<file path="src/rtl/lcd_pkg.sv">
// Shared types, opcodes and DDRAM line bounds for the HD44780-style bus responder.
package lcd_pkg;

    typedef enum logic [1:0] {
        ST_INIT8 = 2'd0,
        ST_HI    = 2'd1,
        ST_LO    = 2'd2
    } lcd_state_t;

    localparam logic [7:0] CMD_CLR    = 8'h01;
    localparam logic [7:0] CMD_HOME   = 8'h02;
    localparam logic [7:0] HOME_MASK  = 8'hFE;
    localparam logic [7:0] CMD_ENTRY  = 8'h04;
    localparam logic [7:0] ENTRY_MASK = 8'hFC;
    localparam logic [7:0] CMD_SETDD  = 8'h80;
    localparam logic [7:0] SETDD_MASK = 8'h80;

    localparam logic [6:0] LINE0_END   = 7'h27;
    localparam logic [6:0] LINE1_START = 7'h40;
    localparam logic [6:0] LINE1_END   = 7'h67;

    function automatic logic addr_ok(input logic [6:0] a);
        return (a <= LINE0_END) || ((a >= LINE1_START) && (a <= LINE1_END));
    endfunction

    // Cursor step across the two-line map: each line end wraps to the other line's start.
    function automatic logic [6:0] step_addr(input logic [6:0] a, input logic inc);
        logic [6:0] r;
        if (inc) begin
            if (a == LINE0_END)      r = LINE1_START;
            else if (a == LINE1_END) r = 7'h00;
            else                     r = a + 7'd1;
        end else begin
            if (a == 7'h00)            r = LINE1_END;
            else if (a == LINE1_START) r = LINE0_END;
            else                       r = a - 7'd1;
        end
        return r;
    endfunction

endpackage

</file>
<file path="src/rtl/lcd_busy_timer.sv">
// Busy down-counter: a load starts a busy window of exactly len cycles.
module lcd_busy_timer #(
    parameter int unsigned CNT_W = 17
) (
    input  logic             clk,
    input  logic             reset,
    input  logic             load,
    input  logic [CNT_W-1:0] len,
    output logic             busy
);

    logic [CNT_W-1:0] count;

    // Count down and keep busy registered so it drops right as the count expires.
    always_ff @(posedge clk or posedge reset) begin
        if (reset) begin
            count <= '0;
            busy  <= 1'b0;
        end else if (load) begin
            count <= len;
            busy  <= (len != '0);
        end else if (count != '0) begin
            count <= count - 1'b1;
            busy  <= (count > {{(CNT_W-1){1'b0}}, 1'b1});
        end else begin
            count <= count;
            busy  <= 1'b0;
        end
    end

endmodule

</file>
<file path="src/rtl/lcd_bus_responder.sv">
// Device end of the 4-bit LCD bus: strobe checking, nibble assembly,
// command execution, cursor tracking and read-back of busy/address.
module lcd_bus_responder
    import lcd_pkg::*;
#(
    parameter int unsigned EN_MIN_CYC = 12,
    parameter int unsigned BUSY_SHORT = 1850,
    parameter int unsigned BUSY_LONG  = 76000,
    parameter int unsigned CNT_W      = 17
) (
    input  logic       clk,
    input  logic       reset,
    input  logic [3:0] instruction,
    input  logic       RS,
    input  logic       RW,
    input  logic       Data_En,
    output logic       byte_valid,
    output logic [7:0] byte_out,
    output logic       byte_is_data,
    output logic [3:0] rd_nibble,
    output logic [6:0] ddram_addr,
    output logic       busy,
    output logic       four_bit,
    output logic       proto_err
);

    localparam logic [CNT_W-1:0] EN_MIN     = CNT_W'(EN_MIN_CYC);
    localparam logic [CNT_W-1:0] LEN_SHORT  = CNT_W'(BUSY_SHORT);
    localparam logic [CNT_W-1:0] LEN_LONG   = CNT_W'(BUSY_LONG);
    localparam logic [CNT_W-1:0] WIDTH_SAT  = {CNT_W{1'b1}};

    lcd_state_t       state, state_next;
    logic             en_prev;
    logic [CNT_W-1:0] width;
    logic [3:0]       cap_nib;
    logic             cap_rs, cap_rw;
    logic [3:0]       hi_nib;
    logic             hi_rs;
    logic             id_inc;
    logic             rd_toggle;

    logic             fall, rise, short_err, wr, wr_ok, wr_busy;
    logic             emit, emit_data, exec, err, load, fb_next, id_next;
    logic [7:0]       emit_byte;
    logic [6:0]       addr_next;
    logic [CNT_W-1:0] len;

    lcd_busy_timer #(.CNT_W(CNT_W)) u_busy (
        .clk   (clk),
        .reset (reset),
        .load  (load),
        .len   (len),
        .busy  (busy)
    );

    // Strobe edge detection and classification.
    always_comb begin
        fall      = en_prev & ~Data_En;
        rise      = ~en_prev & Data_En;
        short_err = fall & (width < EN_MIN);
        wr        = fall & ~short_err & ~cap_rw;
        wr_busy   = wr & busy;
        wr_ok     = wr & ~busy;
    end

    // Enable width counter and bus capture while the strobe is high.
    always_ff @(posedge clk or posedge reset) begin
        if (reset) begin
            en_prev <= 1'b0;
            width   <= '0;
            cap_nib <= 4'h0;
            cap_rs  <= 1'b0;
            cap_rw  <= 1'b0;
        end else if (Data_En) begin
            en_prev <= 1'b1;
            width   <= (width != WIDTH_SAT) ? width + 1'b1 : width;
            cap_nib <= instruction;
            cap_rs  <= RS;
            cap_rw  <= RW;
        end else begin
            en_prev <= 1'b0;
            width   <= '0;
        end
    end

    // Nibble FSM state register.
    always_ff @(posedge clk or posedge reset) begin
        if (reset) state <= ST_INIT8;
        else       state <= state_next;
    end

    // Nibble FSM next state; only accepted writes advance it.
    always_comb begin
        state_next = state;
        case (state)
            ST_INIT8: begin
                if (wr_ok && (cap_nib == 4'h2)) state_next = ST_HI;
                else                             state_next = ST_INIT8;
            end
            ST_HI: begin
                if (wr_ok) state_next = ST_LO;
                else       state_next = ST_HI;
            end
            ST_LO: begin
                if (wr_ok) state_next = ST_HI;
                else       state_next = ST_LO;
            end
            default: state_next = ST_INIT8;
        endcase
    end

    // Byte assembly and command execution for the accepting cycle.
    always_comb begin
        emit      = 1'b0;
        emit_byte = byte_out;
        emit_data = byte_is_data;
        exec      = 1'b0;
        err       = short_err | wr_busy;
        load      = 1'b0;
        len       = LEN_SHORT;
        fb_next   = four_bit;
        id_next   = id_inc;
        addr_next = ddram_addr;
        if (wr_ok) begin
            case (state)
                ST_INIT8: begin
                    emit      = 1'b1;
                    emit_byte = {cap_nib, 4'h0};
                    emit_data = 1'b0;
                    load      = 1'b1;
                    if (cap_nib == 4'h2)      fb_next = 1'b1;
                    else if (cap_nib == 4'h3) fb_next = four_bit;
                    else                      err = 1'b1;
                end
                ST_HI: begin
                    emit = 1'b0;
                end
                ST_LO: begin
                    emit      = 1'b1;
                    exec      = 1'b1;
                    emit_byte = {hi_nib, cap_nib};
                    emit_data = hi_rs;
                    if (cap_rs != hi_rs) err = 1'b1;
                    else                 err = short_err | wr_busy;
                end
                default: emit = 1'b0;
            endcase
        end else begin
            emit = 1'b0;
        end

        if (exec) begin
            load = 1'b1;
            if (emit_data) begin
                addr_next = step_addr(ddram_addr, id_inc);
            end else if (emit_byte == CMD_CLR) begin
                addr_next = 7'h00;
                id_next   = 1'b1;
                len       = LEN_LONG;
            end else if ((emit_byte & HOME_MASK) == CMD_HOME) begin
                addr_next = 7'h00;
                len       = LEN_LONG;
            end else if ((emit_byte & ENTRY_MASK) == CMD_ENTRY) begin
                id_next = emit_byte[1];
            end else if ((emit_byte & SETDD_MASK) == CMD_SETDD) begin
                addr_next = emit_byte[6:0];
                if (!addr_ok(emit_byte[6:0])) err = 1'b1;
                else                          err = err;
            end else begin
                len = LEN_SHORT;
            end
        end else begin
            load = load;
        end
    end

    // Registered outputs, cursor and entry-mode state.
    always_ff @(posedge clk or posedge reset) begin
        if (reset) begin
            byte_valid   <= 1'b0;
            byte_out     <= 8'h00;
            byte_is_data <= 1'b0;
            proto_err    <= 1'b0;
            four_bit     <= 1'b0;
            ddram_addr   <= 7'h00;
            id_inc       <= 1'b1;
            hi_nib       <= 4'h0;
            hi_rs        <= 1'b0;
        end else begin
            byte_valid <= emit;
            proto_err  <= err;
            four_bit   <= fb_next;
            ddram_addr <= addr_next;
            id_inc     <= id_next;
            if (emit) begin
                byte_out     <= emit_byte;
                byte_is_data <= emit_data;
            end
            if (wr_ok && (state == ST_HI)) begin
                hi_nib <= cap_nib;
                hi_rs  <= cap_rs;
            end
        end
    end

    // Read-back: each read rise alternates between {busy, addr[6:4]} and addr[3:0].
    always_ff @(posedge clk or posedge reset) begin
        if (reset) begin
            rd_nibble <= 4'h0;
            rd_toggle <= 1'b0;
        end else if (fall && !cap_rw) begin
            rd_toggle <= 1'b0;
        end else if (rise && RW) begin
            rd_nibble <= rd_toggle ? ddram_addr[3:0] : {busy, ddram_addr[6:4]};
            rd_toggle <= ~rd_toggle;
        end
    end

endmodule
</file>
<file path="config.mk">
export PLATFORM = ihp-sg13g2
export DESIGN_NAME = lcd_bus_responder
export DESIGN_NICKNAME = d
export VERILOG_FILES = /design/src/rtl/lcd_pkg.sv /design/src/rtl/lcd_busy_timer.sv /design/src/rtl/lcd_bus_responder.sv
export SDC_FILE = /design/constraint.sdc
export NUM_CORES = 1
export LEC_CHECK = 0
export BUFFER_PORTS_ARGS = -buffer_cell sg13g2_buf_2
export CORE_UTILIZATION = 45
export DETAILED_ROUTE_END_ITERATION = 7
export PLACE_DENSITY_LB_ADDON = 0.08
export SLEW_MARGIN = 20
export SYNTH_ARGS = -nofsm -noshare
export SYNTH_HDL_FRONTEND = slang
export SYNTH_SLANG_ARGS = --single-unit
</file>
<file path="constraint.sdc">
create_clock -name clk -period 3.25 [get_ports clk]
set_input_delay 0.1625 -clock clk [delete_from_list [all_inputs] [get_ports clk]]
set_output_delay 0.1625 -clock clk [all_outputs]
set_load 0.02 [all_outputs]
</file>
==> results.toml, run 1 <==
[power_and_ir_drop]
ir_worst_vdd_mv = 2.66
p_switching_uw = 294
power_density_nw_per_um2 = 242
total_leakage_power_nw = 487
clock_power_share = 0.324
p_sw_frac = 0.154
comb_power_share = 0.035
internal_power_mw = 1.62
seq_power_share = 0.641

[global_route]
track_usage = 0.0663
grt_overflow = 0
grt_pass1_wl_um = 19500
grt_pass1_vias = 3125
grt_max_degree = 17
antenna_found_initial = 0

[synthesis]
syn_nets = 414
syn_area_um2 = 7020
seq_area_frac_synth = 0.516
dominantRegCellSynth = "dfrbpq_1"
ys_seq_elements = 74
synth_warnings = 1
synth_top_area_frac = 0.516
synth_top_cells_by_area = "dfrbpq_1, mux2_1, a21oi_1"
syn_inst = 405
yosysTopAreaCell = "dfrbpq_1"
synth_cell_types = 32
syn_area_per_cell_um2 = 17.3
yosys-top-cells-count = "dfrbpq_1, a21oi_1, nor2_1, o21ai_1, nand2_1"
synth.most_common_cell = "dfrbpq_1"

[final_layout]
stdcell_area_um2 = 7910
final_util = 0.526
nNetsFinal = 485
drive_gt1_frac = 0.121
area_growth_pct = 12.6
diodes = 0

[place]
dp_hpwl_um = 9150
placed_area_um2 = 7380
gp_congestion = 0.478
portBuffers = 32

[critical_path]
r2r_slack_ns = 1.55
cp-endpoint = "u_busy.count[11]"
r2r_cells = 9
rr_startpoint = "width[4]"
cp_data_arrival_time_ns = 1.91
cp-end-kind = "flop"
path_class = "flop to flop"
reg2reg_to = "u_busy.count[11]"
startpoint = "width[4]"
crit_fanout = 8
worstSetupStartpointType = "flop"
cp.required_ns = 3.46

[sta]
tightest_slew_ns = 0.314
fanout_violations = 1
max_clock_freq_mhz = 588
hold_violations = 0
slew_headroom = 0.875
slew_viol_final = 0
finalSetupViolCount = 0
finalCritPeriodShare = 0.523
rsz0062_at_grt = "false"
worst_clock_skew_ns = 0.00387
setup_tns_ns = 0
fin_crit_ns = 1.70

[clocking]
tritoncts = "done"
cts_setup_buffers = 0
clock_latency_ns = 0.33
cts_resized = 0
cts_buffer_depth = 2
cts_made_buffers = 17
h-tree-depth = 4
cts.sinks = 74
clk_pin_slew_ns = 0.03
ctsHoldBuffers = 2
cts_root_buffer = "buf_4"

[floorplanning]
initial_core_util = 0.467
core_area_um2 = 15000
die_h_um = 160
io_pins = 33
die_area_um2 = 25600
num_rows = 32
nWellTaps = 0
die_x_um = 160

[detailed_routing]
drc_errors = 0
ant_nets = 0
drt_iter0_drc = 139
via_count = 3047
drtPass1Iterations = 4
vias_per_cell = 6.35
routed_wl_um = 12000
wire_per_inst_um = 25.0

[outcome]
outcome = "finished with violations"
violations = "fanout limit"

[flow_run]
cap_violations = 0

[hold_path]
min_path_type = "input pin to flop"
## worst min-delay path by stage
stage / start / to / slack (ns) / cells after the start
CTS: RS / cap_rs / 0.002 / 2
finish: RW / cap_rw / 0.05 / 3
global route: RW / rd_toggle / 0.02 / 3
global placement: u_busy.count[0] / u_busy.count[0] / 0.29 / 1
floorplan: Data_En / en_prev / 0.19 / 0
detailed placement: u_busy.count[16] / u_busy.count[16] / 0.29 / 2
## sequential cells by signal, summed over array words and instances (netlist names)
| name | count |
|---|---|
| proto_err | 1 |
| cap_nib | 4 |
| rd_nibble | 4 |
| en_prev | 1 |
| cap_rw | 1 |
| hi_nib | 4 |
| hi_rs | 1 |
| four_bit | 1 |
| u_busy.busy | 1 |
| ddram_addr | 7 |
| rd_toggle | 1 |
| u_busy.count | 17 |
| state | 2 |
| width | 17 |
| id_inc | 1 |
| byte_is_data | 1 |
| byte_valid | 1 |
| cap_rs | 1 |
| byte_out | 8 |
## through the flow
| step | instances | setup slack [ns] | hold slack, ns | power [mW] |
|---|---|---|---|---|
| finish | 480 | 1.55 | 0.0486 | 1.91 |
| global route | 480 | 1.43 | 0.0230 | 1.97 |
| CTS | 476 | 1.55 | 0.00164 | 1.92 |
| detailed placement | 451 | 1.57 | 0.290 | 1.30 |
| global placement | 451 | 1.60 | 0.290 | 1.30 |
| floorplan | 405 | 1.59 | 0.195 | 1.28 |
## critical path: stages (launching register included)
cell and delay [ns]:
dfrbpq_1 0.22, nor4_2 0.17, and4_2 0.24, or3_1 0.18
buf_1 0.22, inv_8 0.07, or2_1 0.17, buf_1 0.13
o21ai_1 0.09, nand2b_1 0.08
## metal layers
metal,global-route usage,up-vias,routed length [um],part of all wire
Metal4,0.00142,0,200,0.017
Metal2,0.163,1397,6540,0.54
Metal1,-,1612,-,-
Metal5,0,-,0,0
Metal3,0.108,38,5270,0.44
## power by group through the flow
stage                     clock [mW]  combinational (mW)  sequential (mW)
after detailed placement           0              0.0635             1.24
after floorplan                    0              0.0380             1.24
final                          0.620              0.0676             1.22
after CTS                      0.632              0.0654             1.22
after global routing           0.673              0.0747             1.23
after global placement             0              0.0635             1.24
## layout make-up
class	count	area (um2)
Inverter	17	105
Clock inverter	6	32.7
Fill cell	846	7130
Multi-Input combinational cell	296	3130
Timing Repair Buffer	70	621
Sequential cell	74	3630
Clock buffer	17	392
## kinds of logic (layout without fill, tap and decap cells)
group | after synthesis | after routing | share of synthesized area
multiplexers | 23 | 23 | 0.0597
XOR/XNOR | 26 | 26 | 0.0537
AO/OA/AOI/OAI | 79 | 79 | 0.107
buffers and inverters | 35 | 110 | 0.0380
flip-flops | 74 | 74 | 0.516
AND/OR/NAND/NOR | 168 | 168 | 0.225
## cells in the final DEF (no fill, tap or decap), drive strengths merged, types with 4 or more instances in the layout
cell         Yosys  final
a22oi            4      4
dlygate4sd3      0      6
inv             17     23
nor2b            7      7
mux2            23     23
or3              6      6
or2              7      7
xor2             8      8
dfrbpq          74     74
buf             18     81
xnor2           18     18
nand2b          10     10
nor4            12     12
o21ai           33     33
nand3           13     13
nand4            7      7
nor3            11     11
and2            21     21
nand2           30     30
a21oi           35     35
or4              5      5
a21o             4      4
nor2            33     33
Power figures use the tool's default switching activity.
==> run 2: changes to the inputs <==
clock period = 1.5 ns   (was 3.25 ns; I/O delays follow)
==> results.toml, run 2 (synthesis results as in run 1) <==
[outcome]
outcome = "finished with violations"
violations = "fanout limit"

[floorplanning]
num_rows = 32
io_pins = 33
initial_core_util = 0.467
die_x_um = 160
core_area_um2 = 15000
die_area_um2 = 25600
nWellTaps = 0
die_h_um = 160

[final_layout]
layout_commonest_cell = "dfrbpq_1"
drive_gt1_frac = 0.126
final_cell_mix = "dfrbpq_1, buf_1, a21oi_1, buf_2"
diodes = 0
area_growth_pct = 16.3
reg_top3 = "u_busy.count (17), width (17), byte_out (8)"
fillers = 854
nNetsFinal = 514

[critical_path]
cp-end-kind = "flop"
startpoint = "width[7]"
crit_family = "simple AND/OR/NAND/NOR gates"
crit_fanout = 4
cp_data_arrival_time_ns = 1.57
rr_startpoint = "width[7]"
crit_top_cell = "nand4_1"
worstSetupStartpointType = "flop"
path_class = "flop to flop"
path_cells = "buf_1 > nand4_1 > nor4_2 > a21oi_1 > nand4_1 > xnor2_1 > and2_1"
max_stage_delay_ns = 0.22
cp.buffers_inverters = 1
cp_slowest_cell = "nand4_1"
cp.required_ns = 1.72

[place]
dp_hpwl_um = 9360
gp_congestion = 0.474
portBuffers = 32

[global_route]
use_metal2 = 0.182
grt.metal3_usage = 0.105
grt_overflow = 0
grt_busiest_layer = "Metal2"
antenna_found_initial = 0
grt_pass1_wl_um = 20400
track_usage = 0.0694
use_metal4 = 0
grt_max_degree = 17
grt_pass1_vias = 3275

[sta]
setup_tns_ns = 0
hold_violations = 0
finalCritPeriodShare = 0.906
slew_viol_final = 0
rsz0062_at_grt = "false"
fanout_violations = 1
worst_clock_skew_ns = 0.00359
tightest_slew_ns = 0.291
finalSetupViolCount = 0
slew_headroom = 0.884
fin_crit_ns = 1.36
max_clock_freq_mhz = 736

[detailed_routing]
drt_iter0_drc = 117
wl_metal2_um = 6930
via_count = 3119
drtPass1Iterations = 4
ant_nets = 0
routed_wl_um = 12300
drc_errors = 0
wl_metal3_um = 5250
wire_per_inst_um = 24.1
wl_metal4_um = 91
vias_per_cell = 6.13

[clocking]
cts.sinks = 74
clk_pin_slew_ns = 0.03
h-tree-depth = 4
tritoncts = "done"
cts_buffer_depth = 2
cts_made_buffers = 17
clock_latency_ns = 0.33
cts_root_buffer = "buf_4"

[power_and_ir_drop]
total_leakage_power_nw = 470
ir_worst_vdd_mv = 24.8
power_density_nw_per_um2 = 508
power_mw = 4.15

[hold_path]
min_path_type = "input pin to flop"
hp-start = "Data_En"

[flow_run]
cap_violations = 0
run 2: changes by cell type in the layout (fill, tap and decap cells not counted):
cell	delta
inv_1	-1
buf_4	+1
buf_1	+23
or3_1	-1
or3_2	+1
dlygate4sd3_1	+2
buf_2	+2
buf_8	+1
inv_2	+1
run 2: report_power, final:
part           switching [mW]  internal [mW]
clock                   0.526          0.815
sequential             0.0194           2.63
combinational          0.0945         0.0702
run 2: worst min-delay path, delay by kind of cell:
| family | cells | cell delay, ns |
|---|---|---|
| AND/OR/NAND/NOR | 2 | 0.08 |
| AO/OA/AOI/OAI | 1 | 0.11 |
| buffers and inverters | 1 | 0.08 |
run 2: cell type report:
type,instances,area (um2),share of cell area
Clock buffer,17,392,0.0480
Clock inverter,6,32.7,0.00400
Inverter,17,107,0.0131
Multi-Input combinational cell,296,3130,0.384
Sequential cell,74,3630,0.444
Timing Repair Buffer,99,876,0.107
run 2: layer usage:
| metal | vias to the layer above | share of wire |
|---|---|---|
| Metal1 | 1678 | - |
| Metal2 | 1423 | 0.56 |
| Metal3 | 18 | 0.43 |
| Metal4 | 0 | 0.0074 |
| Metal5 | - | 0 |
run 2: final timing paths:
| kind | endpoint | slack, ns | depth (start not counted) |
|---|---|---|---|
| max in group asynchronous | ddram_addr[3] | 0.60 | 5 |
| max reg2reg | width[9] | 0.14 | 7 |
| max | width[9] | 0.14 | 7 |
| min reg2reg | byte_out[4] | 0.30 | 2 |
| min | rd_toggle | 0.08 | 4 |
| min in group asynchronous | u_busy.count[12] | 0.36 | 3 |
run 2: what timing repair did:
| action | CTS | global route |
|---|---|---|
| setup endpoints to repair | 0 | 14 |
| endpoints found under the hold margin | 9 | 0 |
| hold buffers | 8 | 0 |
| setup buffers | 0 | 1 |
| resized for setup | 0 | 2 |
run 2: metrics by stage:
| step | hold slack (ns) | instances | worst slack [ns] | utilization | area (um2) |
|---|---|---|---|---|---|
| final | 0.0832 | 509 | 0.141 | 0.543 | 8170 |
| after global routing | 0.0754 | 509 | 0.00961 | 0.543 | 8170 |
| after CTS | 0.0741 | 508 | 0.00145 | 0.542 | 8150 |
| after detailed placement | 0.265 | 477 | 0.0170 | 0.505 | 7590 |
| after global placement | 0.264 | 477 | 0.0994 | 0.505 | 7590 |
| after floorplan | 0.107 | 405 | 0.226 | - | 7030 |
==> run 3: changes to the inputs <==
SETUP_SLACK_MARGIN = 0.3   (was not set)
==> results.toml, run 3 (synthesis results as in run 1) <==
[floorplanning]
die_area_um2 = 25600
nWellTaps = 0
die_h_um = 160
die_x_um = 160
core_area_um2 = 15000
io_pins = 33
num_rows = 32
initial_core_util = 0.467

[sta]
whs_ns = 0.0967
fin_crit_ns = 1.27
fanout_violations = 1
finalSetupViolCount = 0
slew_viol_final = 0
setup_tns_ns = 0
rsz0062_at_grt = "true"
slew_headroom = 0.905
worst_clock_skew_ns = 0.00691
hold_violations = 0
tightest_slew_ns = 0.239
finalCritPeriodShare = 0.844
max_clock_freq_mhz = 790

[final_layout]
drive_gt1_frac = 0.277
fillers = 759
final_cell_mix = "buf_1, dfrbpq_1, buf_2, o21ai_1"
area_growth_pct = 30.8
final_util = 0.611
reg_top3 = "u_busy.count (17), width (17), byte_out (8)"
nNetsFinal = 569
layout_commonest_cell = "buf_1"
stdcell_area_um2 = 9180
diodes = 0

[hold_path]
hp-start = "Data_En"
min_path_type = "input pin to flop"

[critical_path]
cp-endpoint = "id_inc"
path_class = "flop to flop"
r2r_slack_ns = 0.23
cp_data_arrival_time_ns = 1.48
crit_fanout = 8
cp-end-kind = "flop"
startpoint = "width[12]"
worstSetupStartpointType = "flop"
rr_startpoint = "width[12]"
cp.required_ns = 1.71
reg2reg_to = "id_inc"
r2r_cells = 8

[global_route]
grt_pass1_vias = 3313
grt_overflow = 0
grt_max_degree = 17
antenna_found_initial = 0
track_usage = 0.0711
grt_pass1_wl_um = 21100

[outcome]
violations = "fanout limit"
outcome = "finished with violations"

[detailed_routing]
wl_metal2_um = 7650
via_count = 3382
wire_per_inst_um = 23.8
wl_metal3_um = 5510
ant_nets = 0
routed_wl_um = 13700
drt_iter0_drc = 182
wl_metal4_um = 478
drtPass1Iterations = 4
drc_errors = 0
vias_per_cell = 5.90

[power_and_ir_drop]
ir_worst_vdd_mv = 6.72
power_mw = 4.27
total_leakage_power_nw = 436
power_density_nw_per_um2 = 465

[clocking]
cts_root_buffer = "buf_4"
clock_latency_ns = 0.34
clk_pin_slew_ns = 0.03
cts_made_buffers = 17
h-tree-depth = 4
cts_buffer_depth = 2
tritoncts = "done"
cts.sinks = 74

[place]
dp_hpwl_um = 9370
placed_area_um2 = 7540
gp_congestion = 0.472
portBuffers = 32

[flow_run]
cap_violations = 0
-- run 3: where the power goes --
| group | switching [mW] | internal [mW] |
|---|---|---|
| clock | 0.568 | 0.883 |
| combinational | 0.0925 | 0.0702 |
| sequential | 0.0234 | 2.63 |
| total | 0.684 | 3.58 |
-- run 3: cell type report --
class                      instances  area [um2]  share of cell area
clock inverter                     6        32.7             0.00356
sequential                        74        3670               0.400
multi-input combinational        296        3360               0.366
clock buffer                      26         457              0.0498
timing repair buffer             154        1550               0.169
inverter                          17         114              0.0124
-- run 3: worst min-delay path by stage --
stage                            end  depth (start not counted)
after floorplan              en_prev                          0
after global placement    cap_nib[2]                          2
after detailed placement      cap_rs                          2
after CTS                     cap_rw                          3
after global routing          cap_rw                          3
final                      rd_toggle                          4
-- run 3: timing repair --
item	CTS	global route
endpoints found under the hold margin	8	0
pin swaps	22	40
setup buffers	34	33
endpoints found under the setup margin	46	53
resized for setup	43	56
hold buffers	7	0
-- run 3: metrics by stage --
step / instances / worst slack, ns
final: 573 / 0.234
after detailed placement: 467 / 0.0759
after global routing: 573 / 0.176
after CTS: 540 / 0.238
after floorplan: 405 / 0.259
after global placement: 467 / 0.0949
-- run 3: routing by layer --
metal / GRT usage / share of wire / vias to the layer above
Metal1: - / - / 1792
Metal2: 0.190 / 0.56 / 1504
Metal3: 0.105 / 0.40 / 84
Metal4: 0.000178 / 0.035 / 2
Metal5: 0 / 0.00095 / -
-- run 3: critical path, cell delays in order (launching register included) --
cell and delay [ns]:
dfrbpq_2 0.21, nor4_2 0.12, and4_2 0.21, or3_2 0.14, buf_8 0.12, buf_1 0.08, mux2_1 0.16, o21ai_1 0.05
a22oi_1 0.06
